==> src/rtl/bp_update_ctrl_pkg.sv <==
// Shared types for the branch-predictor update sequencer.
// Provides the queued update record, the controller state and the OBQ index width.
package bp_update_ctrl_pkg;

   localparam int IDX_W = 5;

   typedef struct packed {
      logic             taken;
      logic             correct;
      logic [31:0]      pc;
      logic [31:0]      target;
      logic [IDX_W-1:0] index;
   } BP_UPD_T;

   typedef enum logic {
      IDLE    = 1'b0,
      RECOVER = 1'b1
   } bp_ctrl_state_t;

endpackage

==> src/rtl/bp_update_ctrl_if.sv <==
// Retire, fetch-lookup and predictor-update bundle of bp_update_ctrl.
// master: retire/fetch/predictor side; slave: the controller.
interface bp_update_ctrl_if #(
   parameter int CNT_W = 3
);
   import bp_update_ctrl_pkg::*;

   logic [1:0]            rt_valid;
   logic [1:0]            rt_taken;
   logic [1:0]            rt_correct;
   logic [1:0][31:0]      rt_pc;
   logic [1:0][31:0]      rt_target;
   logic [1:0][IDX_W-1:0] rt_index;
   logic                  rt_stall;

   logic                  if_branch_req;
   logic [31:0]           if_pc_req;
   logic                  bp_if_branch;
   logic [31:0]           bp_if_pc_in;
   logic                  if_lookup_stall;

   logic                  bp_rt_en_branch;
   logic                  bp_rt_branch_taken;
   logic                  bp_rt_prediction_correct;
   logic [31:0]           bp_rt_pc;
   logic [31:0]           bp_rt_calculated_pc;
   logic [IDX_W-1:0]      bp_rt_branch_index;

   logic                  recover_busy;
   logic [CNT_W-1:0]      uq_count;

   modport master (
      output rt_valid, rt_taken, rt_correct,
      output rt_pc, rt_target, rt_index,
      input  rt_stall,
      output if_branch_req, if_pc_req,
      input  bp_if_branch, bp_if_pc_in, if_lookup_stall,
      input  bp_rt_en_branch, bp_rt_branch_taken,
      input  bp_rt_prediction_correct, bp_rt_pc,
      input  bp_rt_calculated_pc, bp_rt_branch_index,
      input  recover_busy, uq_count
   );

   modport slave (
      input  rt_valid, rt_taken, rt_correct,
      input  rt_pc, rt_target, rt_index,
      output rt_stall,
      input  if_branch_req, if_pc_req,
      output bp_if_branch, bp_if_pc_in, if_lookup_stall,
      output bp_rt_en_branch, bp_rt_branch_taken,
      output bp_rt_prediction_correct, bp_rt_pc,
      output bp_rt_calculated_pc, bp_rt_branch_index,
      output recover_busy, uq_count
   );

endinterface

==> src/rtl/bp_upd_queue.sv <==
// 2-write / 1-read circular FIFO of branch updates with occupancy count.
// Ports: clk_i, rst_ni (sync, low), we_i/wd0_i/wd1_i writes, re_i pop, rd_o head, count_o.
module bp_upd_queue
   import bp_update_ctrl_pkg::*;
#(
   parameter  int DEPTH = 4,
   localparam int PTR_W = $clog2(DEPTH),
   localparam int CNT_W = PTR_W + 1
) (
   input  logic             clk_i,
   input  logic             rst_ni,
   input  logic [1:0]       we_i,
   input  BP_UPD_T          wd0_i,
   input  BP_UPD_T          wd1_i,
   input  logic             re_i,
   output BP_UPD_T          rd_o,
   output logic [CNT_W-1:0] count_o
);

   BP_UPD_T          mem_q [DEPTH];
   logic [PTR_W-1:0] head_q, tail_q, tail1;
   logic [CNT_W-1:0] cnt_q, n_enq;
   BP_UPD_T          first;

   // A lone slot-1 write still lands at the tail, keeping the queue dense.
   always_comb begin
      n_enq = CNT_W'(we_i[0]) + CNT_W'(we_i[1]);
      first = we_i[0] ? wd0_i : wd1_i;
      tail1 = tail_q + PTR_W'(1);
   end

   always_ff @(posedge clk_i) begin
      if (n_enq != '0) mem_q[tail_q] <= first;
      if (n_enq == CNT_W'(2)) mem_q[tail1] <= wd1_i;
   end

   always_ff @(posedge clk_i) begin
      if (!rst_ni) begin
         head_q <= '0;
         tail_q <= '0;
         cnt_q  <= '0;
      end else begin
         tail_q <= tail_q + PTR_W'(n_enq);
         if (re_i) head_q <= head_q + PTR_W'(1);
         cnt_q  <= cnt_q + n_enq - CNT_W'(re_i);
      end
   end

   assign rd_o    = mem_q[head_q];
   assign count_o = cnt_q;

endmodule

==> src/rtl/bp_update_ctrl.sv <==
// Retire-to-predictor update sequencer with post-mispredict lookup blocking.
// Ports: clock, reset (sync, low), enable, bus (slave side of bp_update_ctrl_if).
module bp_update_ctrl
   import bp_update_ctrl_pkg::*;
#(
   parameter  int UQ_DEPTH    = 4,
   parameter  int RECOVER_CYC = 2,
   localparam int CNT_W       = $clog2(UQ_DEPTH) + 1,
   localparam int RC_W        = $clog2(RECOVER_CYC + 1)
) (
   input  logic            clock,
   input  logic            reset,
   input  logic            enable,
   bp_update_ctrl_if.slave bus
);

   bp_ctrl_state_t   state_q, state_d;
   logic [RC_W-1:0]  rc_q, rc_d;
   logic [CNT_W-1:0] count;
   BP_UPD_T          head, wd0, wd1, upd_q;
   logic             en_q;
   logic [1:0]       we;
   logic             stall, pop, rec_done, busy;

   assign stall = count > CNT_W'(UQ_DEPTH - 2);

   // Slot 1 is younger than a mispredicted slot 0 and is squashed.
   always_comb begin
      wd0 = {bus.rt_taken[0], bus.rt_correct[0], bus.rt_pc[0],
             bus.rt_target[0], bus.rt_index[0]};
      wd1 = {bus.rt_taken[1], bus.rt_correct[1], bus.rt_pc[1],
             bus.rt_target[1], bus.rt_index[1]};
      we[0] = bus.rt_valid[0] && !stall;
      we[1] = bus.rt_valid[1] && !stall &&
              !(bus.rt_valid[0] && !bus.rt_correct[0]);
   end

   // The edge that closes a recovery window also pops.
   assign rec_done = (state_q == RECOVER) && (rc_q == RC_W'(1));
   assign pop      = enable && (count != '0) &&
                     ((state_q == IDLE) || rec_done);

   bp_upd_queue #(.DEPTH(UQ_DEPTH)) u_queue (
      .clk_i   (clock),
      .rst_ni  (reset),
      .we_i    (we),
      .wd0_i   (wd0),
      .wd1_i   (wd1),
      .re_i    (pop),
      .rd_o    (head),
      .count_o (count)
   );

   always_ff @(posedge clock) begin
      if (!reset) begin
         state_q <= IDLE;
         rc_q    <= '0;
      end else begin
         state_q <= state_d;
         rc_q    <= rc_d;
      end
   end

   always_comb begin
      state_d = state_q;
      rc_d    = rc_q;
      if (enable) begin
         if (state_q == RECOVER) begin
            rc_d = rc_q - RC_W'(1);
            if (rec_done) state_d = IDLE;
         end
         if (pop && !head.correct) begin
            state_d = RECOVER;
            rc_d    = RC_W'(RECOVER_CYC);
         end
      end
   end

   always_comb begin
      busy                = (state_q == RECOVER);
      bus.recover_busy    = busy;
      bus.if_lookup_stall = busy;
      bus.bp_if_branch    = bus.if_branch_req && !busy;
      bus.bp_if_pc_in     = bus.if_pc_req;
   end

   always_ff @(posedge clock) begin
      if (!reset) begin
         en_q  <= 1'b0;
         upd_q <= '0;
      end else begin
         en_q <= pop;
         if (pop) upd_q <= head;
      end
   end

   assign bus.rt_stall                 = stall;
   assign bus.uq_count                 = count;
   assign bus.bp_rt_en_branch          = en_q;
   assign bus.bp_rt_branch_taken       = upd_q.taken;
   assign bus.bp_rt_prediction_correct = upd_q.correct;
   assign bus.bp_rt_pc                 = upd_q.pc;
   assign bus.bp_rt_calculated_pc      = upd_q.target;
   assign bus.bp_rt_branch_index       = upd_q.index;

endmodule

==> src/flat_wrapper.sv <==
// flat-port wrapper written by rule: the top's interface ports become plain ports
module bp_update_ctrl_flat import bp_update_ctrl_pkg::*;
#(
   parameter  int UQ_DEPTH    = 4,
   parameter  int RECOVER_CYC = 2,
   localparam int CNT_W       = $clog2(UQ_DEPTH) + 1,
   localparam int RC_W        = $clog2(RECOVER_CYC + 1)
)
  (clock, reset, enable, bus_rt_valid, bus_rt_taken, bus_rt_correct, bus_rt_pc, bus_rt_target, bus_rt_index, bus_rt_stall, bus_if_branch_req, bus_if_pc_req, bus_bp_if_branch, bus_bp_if_pc_in, bus_if_lookup_stall, bus_bp_rt_en_branch, bus_bp_rt_branch_taken, bus_bp_rt_prediction_correct, bus_bp_rt_pc, bus_bp_rt_calculated_pc, bus_bp_rt_branch_index, bus_recover_busy, bus_uq_count);
  bp_update_ctrl_if #(.CNT_W((3))) bus_i ();
  input  logic clock;
  input  logic reset;
  input  logic enable;
  input wire logic [$bits(bus_i.rt_valid)-1:0] bus_rt_valid;
  input wire logic [$bits(bus_i.rt_taken)-1:0] bus_rt_taken;
  input wire logic [$bits(bus_i.rt_correct)-1:0] bus_rt_correct;
  input wire logic [$bits(bus_i.rt_pc)-1:0] bus_rt_pc;
  input wire logic [$bits(bus_i.rt_target)-1:0] bus_rt_target;
  input wire logic [$bits(bus_i.rt_index)-1:0] bus_rt_index;
  output wire logic [$bits(bus_i.rt_stall)-1:0] bus_rt_stall;
  input wire logic [$bits(bus_i.if_branch_req)-1:0] bus_if_branch_req;
  input wire logic [$bits(bus_i.if_pc_req)-1:0] bus_if_pc_req;
  output wire logic [$bits(bus_i.bp_if_branch)-1:0] bus_bp_if_branch;
  output wire logic [$bits(bus_i.bp_if_pc_in)-1:0] bus_bp_if_pc_in;
  output wire logic [$bits(bus_i.if_lookup_stall)-1:0] bus_if_lookup_stall;
  output wire logic [$bits(bus_i.bp_rt_en_branch)-1:0] bus_bp_rt_en_branch;
  output wire logic [$bits(bus_i.bp_rt_branch_taken)-1:0] bus_bp_rt_branch_taken;
  output wire logic [$bits(bus_i.bp_rt_prediction_correct)-1:0] bus_bp_rt_prediction_correct;
  output wire logic [$bits(bus_i.bp_rt_pc)-1:0] bus_bp_rt_pc;
  output wire logic [$bits(bus_i.bp_rt_calculated_pc)-1:0] bus_bp_rt_calculated_pc;
  output wire logic [$bits(bus_i.bp_rt_branch_index)-1:0] bus_bp_rt_branch_index;
  output wire logic [$bits(bus_i.recover_busy)-1:0] bus_recover_busy;
  output wire logic [$bits(bus_i.uq_count)-1:0] bus_uq_count;
  assign bus_i.rt_valid = bus_rt_valid;
  assign bus_i.rt_taken = bus_rt_taken;
  assign bus_i.rt_correct = bus_rt_correct;
  assign bus_i.rt_pc = bus_rt_pc;
  assign bus_i.rt_target = bus_rt_target;
  assign bus_i.rt_index = bus_rt_index;
  assign bus_rt_stall = bus_i.rt_stall;
  assign bus_i.if_branch_req = bus_if_branch_req;
  assign bus_i.if_pc_req = bus_if_pc_req;
  assign bus_bp_if_branch = bus_i.bp_if_branch;
  assign bus_bp_if_pc_in = bus_i.bp_if_pc_in;
  assign bus_if_lookup_stall = bus_i.if_lookup_stall;
  assign bus_bp_rt_en_branch = bus_i.bp_rt_en_branch;
  assign bus_bp_rt_branch_taken = bus_i.bp_rt_branch_taken;
  assign bus_bp_rt_prediction_correct = bus_i.bp_rt_prediction_correct;
  assign bus_bp_rt_pc = bus_i.bp_rt_pc;
  assign bus_bp_rt_calculated_pc = bus_i.bp_rt_calculated_pc;
  assign bus_bp_rt_branch_index = bus_i.bp_rt_branch_index;
  assign bus_recover_busy = bus_i.recover_busy;
  assign bus_uq_count = bus_i.uq_count;
  bp_update_ctrl #(.UQ_DEPTH(UQ_DEPTH), .RECOVER_CYC(RECOVER_CYC)) u_core (.clock(clock), .reset(reset), .enable(enable), .bus(bus_i));
endmodule
==> config.mk <==
export PLATFORM = ihp-sg13g2
export DESIGN_NAME = bp_update_ctrl_flat
export DESIGN_NICKNAME = d
export VERILOG_FILES = /design/src/rtl/bp_update_ctrl_pkg.sv /design/src/rtl/bp_update_ctrl_if.sv /design/src/rtl/bp_upd_queue.sv /design/src/rtl/bp_update_ctrl.sv /design/src/flat_wrapper.sv
export SDC_FILE = /design/constraint.sdc
export NUM_CORES = 1
export LEC_CHECK = 0
export ABC_CLOCK_PERIOD_IN_PS = 1670
export BUFFER_PORTS_ARGS = -buffer_cell sg13g2_buf_4
export CAP_MARGIN = 20
export CELL_PAD_IN_SITES_DETAIL_PLACEMENT = 2
export CELL_PAD_IN_SITES_GLOBAL_PLACEMENT = 2
export CORE_UTILIZATION = 41
export CTS_CLUSTER_SIZE = 6
export DETAILED_ROUTE_END_ITERATION = 7
export MAX_ROUTING_LAYER = Metal4
export PLACE_DENSITY = 0.91
export SKIP_CTS_REPAIR_TIMING = 1
export SLEW_MARGIN = 5
export SYNTH_ARGS = -nofsm -noshare
export SYNTH_HDL_FRONTEND = slang
export SYNTH_SLANG_ARGS = --single-unit
==> constraint.sdc <==
create_clock -name clock -period 1.67 [get_ports clock]
set_input_delay 0.2505 -clock clock [delete_from_list [all_inputs] [get_ports clock]]
set_output_delay 0.2505 -clock clock [all_outputs]
set_load 0.005 [all_outputs]
==> results.md <==
- Status: complete, but fails checks
- Failing checks: fanout limit
- Most frequent cells in the layout: nand2_1 (429), dfrbpq_1 (368), tiehi (368), mux2_1 (281), buf_4 (265)
- Skew-Pair Late Insertion Delay: 0.32 ns
- Clock Tree Root: buf_16
- Worst slew pin tran: 0.312 ns
- Psw: 9310 uW
- Fin worst setup slack: 0.0572 ns
- Critical Path RT: 1.86 ns
- CTS buffer count: 79
- Max Fclk: 0.620 GHz
- Combinational fraction of design power: 25.2%
- Switch share: 24.1%
- Hold slack: 0.113 ns
- Die area: 105000 um^2
- Final setup violation count: 0
- Worst-path clk slew: 0.02 ns
- Ant. Diodes: 0
- Part of the power in registers: 48.3%
- Number of global-route vias before repair: 16200
- Final routed DRC violation total: 0
- Detailed Route WL: 94700 um
- Post-synthesis sequential area ratio: 52.7%
- Vias per cell: 6.34
- WS Path Type: reg -> reg
- Final nets: 2524
- Total congestion overflow: 0
- First drt pass iteration count: 5
- Maxcap violations: 0
- Clk buf depth: 3
- Setup TNS: 0 ns
- Max-fanout violation count: 1
- Final max-slew violation count: 0
- P_int: 29300 uW
- HPWL after DPL: 67100 um
- WL per Instance: 40.4 um
- Area grow syn2layout: 28.6%
- Worst setup EP type: flip-flop
- Sink Count: 368
- Crit-path max FO: 8
- Die Wd: 324 um
- Syn avg cell area: 21.2 um^2
- Worst hold path type: in -> reg
- Global Route Usage Sum: 16.1%
- Final ANT Viol Nets: 0
- Fraction of layout cells with a size suffix above 1: 18.9%
- Flops & latches, synth: 368
- First-pass GRT wire length: 139000 um
- Iter 0 DRT Violations: 976
- Initial core utilization: 41.3%
- Hold Vio Cnt, Final: 0
- Layout Cells excl Fill: 2345
- Routability cong.: 0.629
- Ports: 291
- DR vias: 14900
- Row count: 76
- Antenna violations before repair: 0
- H-tree depth: 4
- Pwr dens: 876 nW/um^2
- Syn. warnings: 1
- Largest net degree at the start of global routing: 17
- Peak VDD IR: 14.3 mV
- CTS tree: done
- Period utilisation layout: 96.6%
- Setup WS pre-CTS: -0.0524 ns
- Startpoint class of the critical path: flip-flop
- Leak: 2.75 uW
- CP Data Arrival Time: 1.81 ns
- Final Cell Area: 44000 um^2
- DP Cell Count: 2258
- Commonest non-fill, non-tap cell in the layout: nand2_1
- Netlist Area Pre-Place: 34200 um^2
- Area after DPL: 40200 um^2
- Post-Syn Instances: 1616
- Die Span Y: 324 um
- Clock skew: 0.00831 ns
- Post-layout min period: 1.61 ns
- Slew HR: 87.6%
- TAP cells: 0
- Core ar.: 82900 um^2
- Clock Power Share: 26.6%
- PortBufs: 226
- Post-synth cell types: 33
[cell usage after synthesis (all sizes together)]
| master | count | area (um^2) |
|---|---|---|
| a21o | 2 | 25.4 |
| nand2 | 430 | 3120 |
| nand3 | 4 | 36.3 |
| tiehi | 1 | 7.26 |
| mux4 | 71 | 2710 |
| buf | 165 | 2260 |
| nor3 | 4 | 50.8 |
| a21oi | 81 | 740 |
| xnor2 | 4 | 58.1 |
| and3 | 2 | 25.4 |
| o21ai | 11 | 99.8 |
| nand3b | 2 | 25.4 |
| nor4 | 2 | 21.8 |
| or4 | 1 | 14.5 |
| or2 | 3 | 27.2 |
| xor2 | 1 | 14.5 |
| inv | 10 | 56.2 |
| nor2b | 5 | 45.4 |
| nor2 | 17 | 127 |
| and2 | 1 | 9.07 |
| a22oi | 142 | 1540 |
| mux2 | 281 | 5100 |
| dfrbpq | 368 | 18000 |
| a221oi | 4 | 58.1 |
| nand2b | 4 | 36.3 |
[per-layer routing]
layer / global-route usage [%] / up-vias / routed length [um]
Metal1: - / 7176 / -
Metal4: 0.301 / 0 / 3180
Metal2: 31.2 / 7220 / 53600
Metal3: 16.6 / 460 / 37900
Metal5: - / - / 0
[metrics by stage]
stage,util [%],power (uW)
2_1_floorplan,-,24700
3_3_place_gp,48.5,27300
3_5_place_dp,48.5,27900
4_1_cts,53.0,38500
5_1_grt,53.1,40000
6_report,53.1,38600
[final timing paths]
path                                              start                                    end  slack (ns)  cells after the start
setup / recovery   u_core.u_queue.count_o[0]$_SDFF_PN0_  u_core.u_queue.mem_q[1][37]$_DFFE_PP_        0.06                      8
hold / removal                             bus_rt_pc[4]  u_core.u_queue.mem_q[0][41]$_DFFE_PP_        0.11                      3
setup reg to reg   u_core.u_queue.count_o[0]$_SDFF_PN0_  u_core.u_queue.mem_q[1][37]$_DFFE_PP_        0.06                      8
hold reg to reg   u_core.u_queue.mem_q[2][41]$_DFFE_PP_  u_core.u_queue.mem_q[2][41]$_DFFE_PP_        0.29                      2
[worst max-delay path, cell delays in order, from the launching register on]
cell and delay [ns]:
dfrbpq_1 0.22, buf_2 0.14, and2_1 0.14, nor3_2 0.08, a21oi_1 0.21, buf_4 0.23, buf_1 0.15, mux2_1 0.19
mux2_1 0.12
[cells by family after synthesis]
logic type	count (synthesis)	share of synthesized area, %
other	1	0.0212
and+or+nand+nor	475	10.3
muxes	352	22.8
xor gates and xnor gates	5	0.212
buffers and inverters	175	6.76
AOI/OAI and AO/OA	240	7.20
DFF	368	52.7
[flip-flops by register name, indices dropped and copies added (netlist names), 2 cells and up, named ones only]
register / cells
u_core.bus.bp_rt_branch_index: 5
u_core.bus.bp_rt_calculated_pc: 32
u_core.bus.bp_rt_pc: 32
u_core.rc_q: 2
u_core.u_queue.count_o: 3
u_core.u_queue.head_q: 2
u_core.u_queue.mem_q: 284
u_core.u_queue.tail_q: 2
[cell type report]
type | count | area (um^2)
fill | 4736 | 38800
clock inverter | 1 | 10.9
multi-input combinational | 1072 | 13900
sequential | 368 | 18000
clock buffer | 81 | 3670
inverter | 10 | 56.2
timing repair buffer | 445 | 5660
tie | 368 | 2670
[power by group through the flow]
stage	Combinational (uW)	Sequential (uW)	Clock, uW
after floorplan	6770	17900	0
after global placement	8870	18400	0
after detailed placement	9290	18600	0
after CTS	9630	18600	10300
after global routing	10500	18900	10600
final	9710	18600	10200
Power figures use the tool's default switching activity.
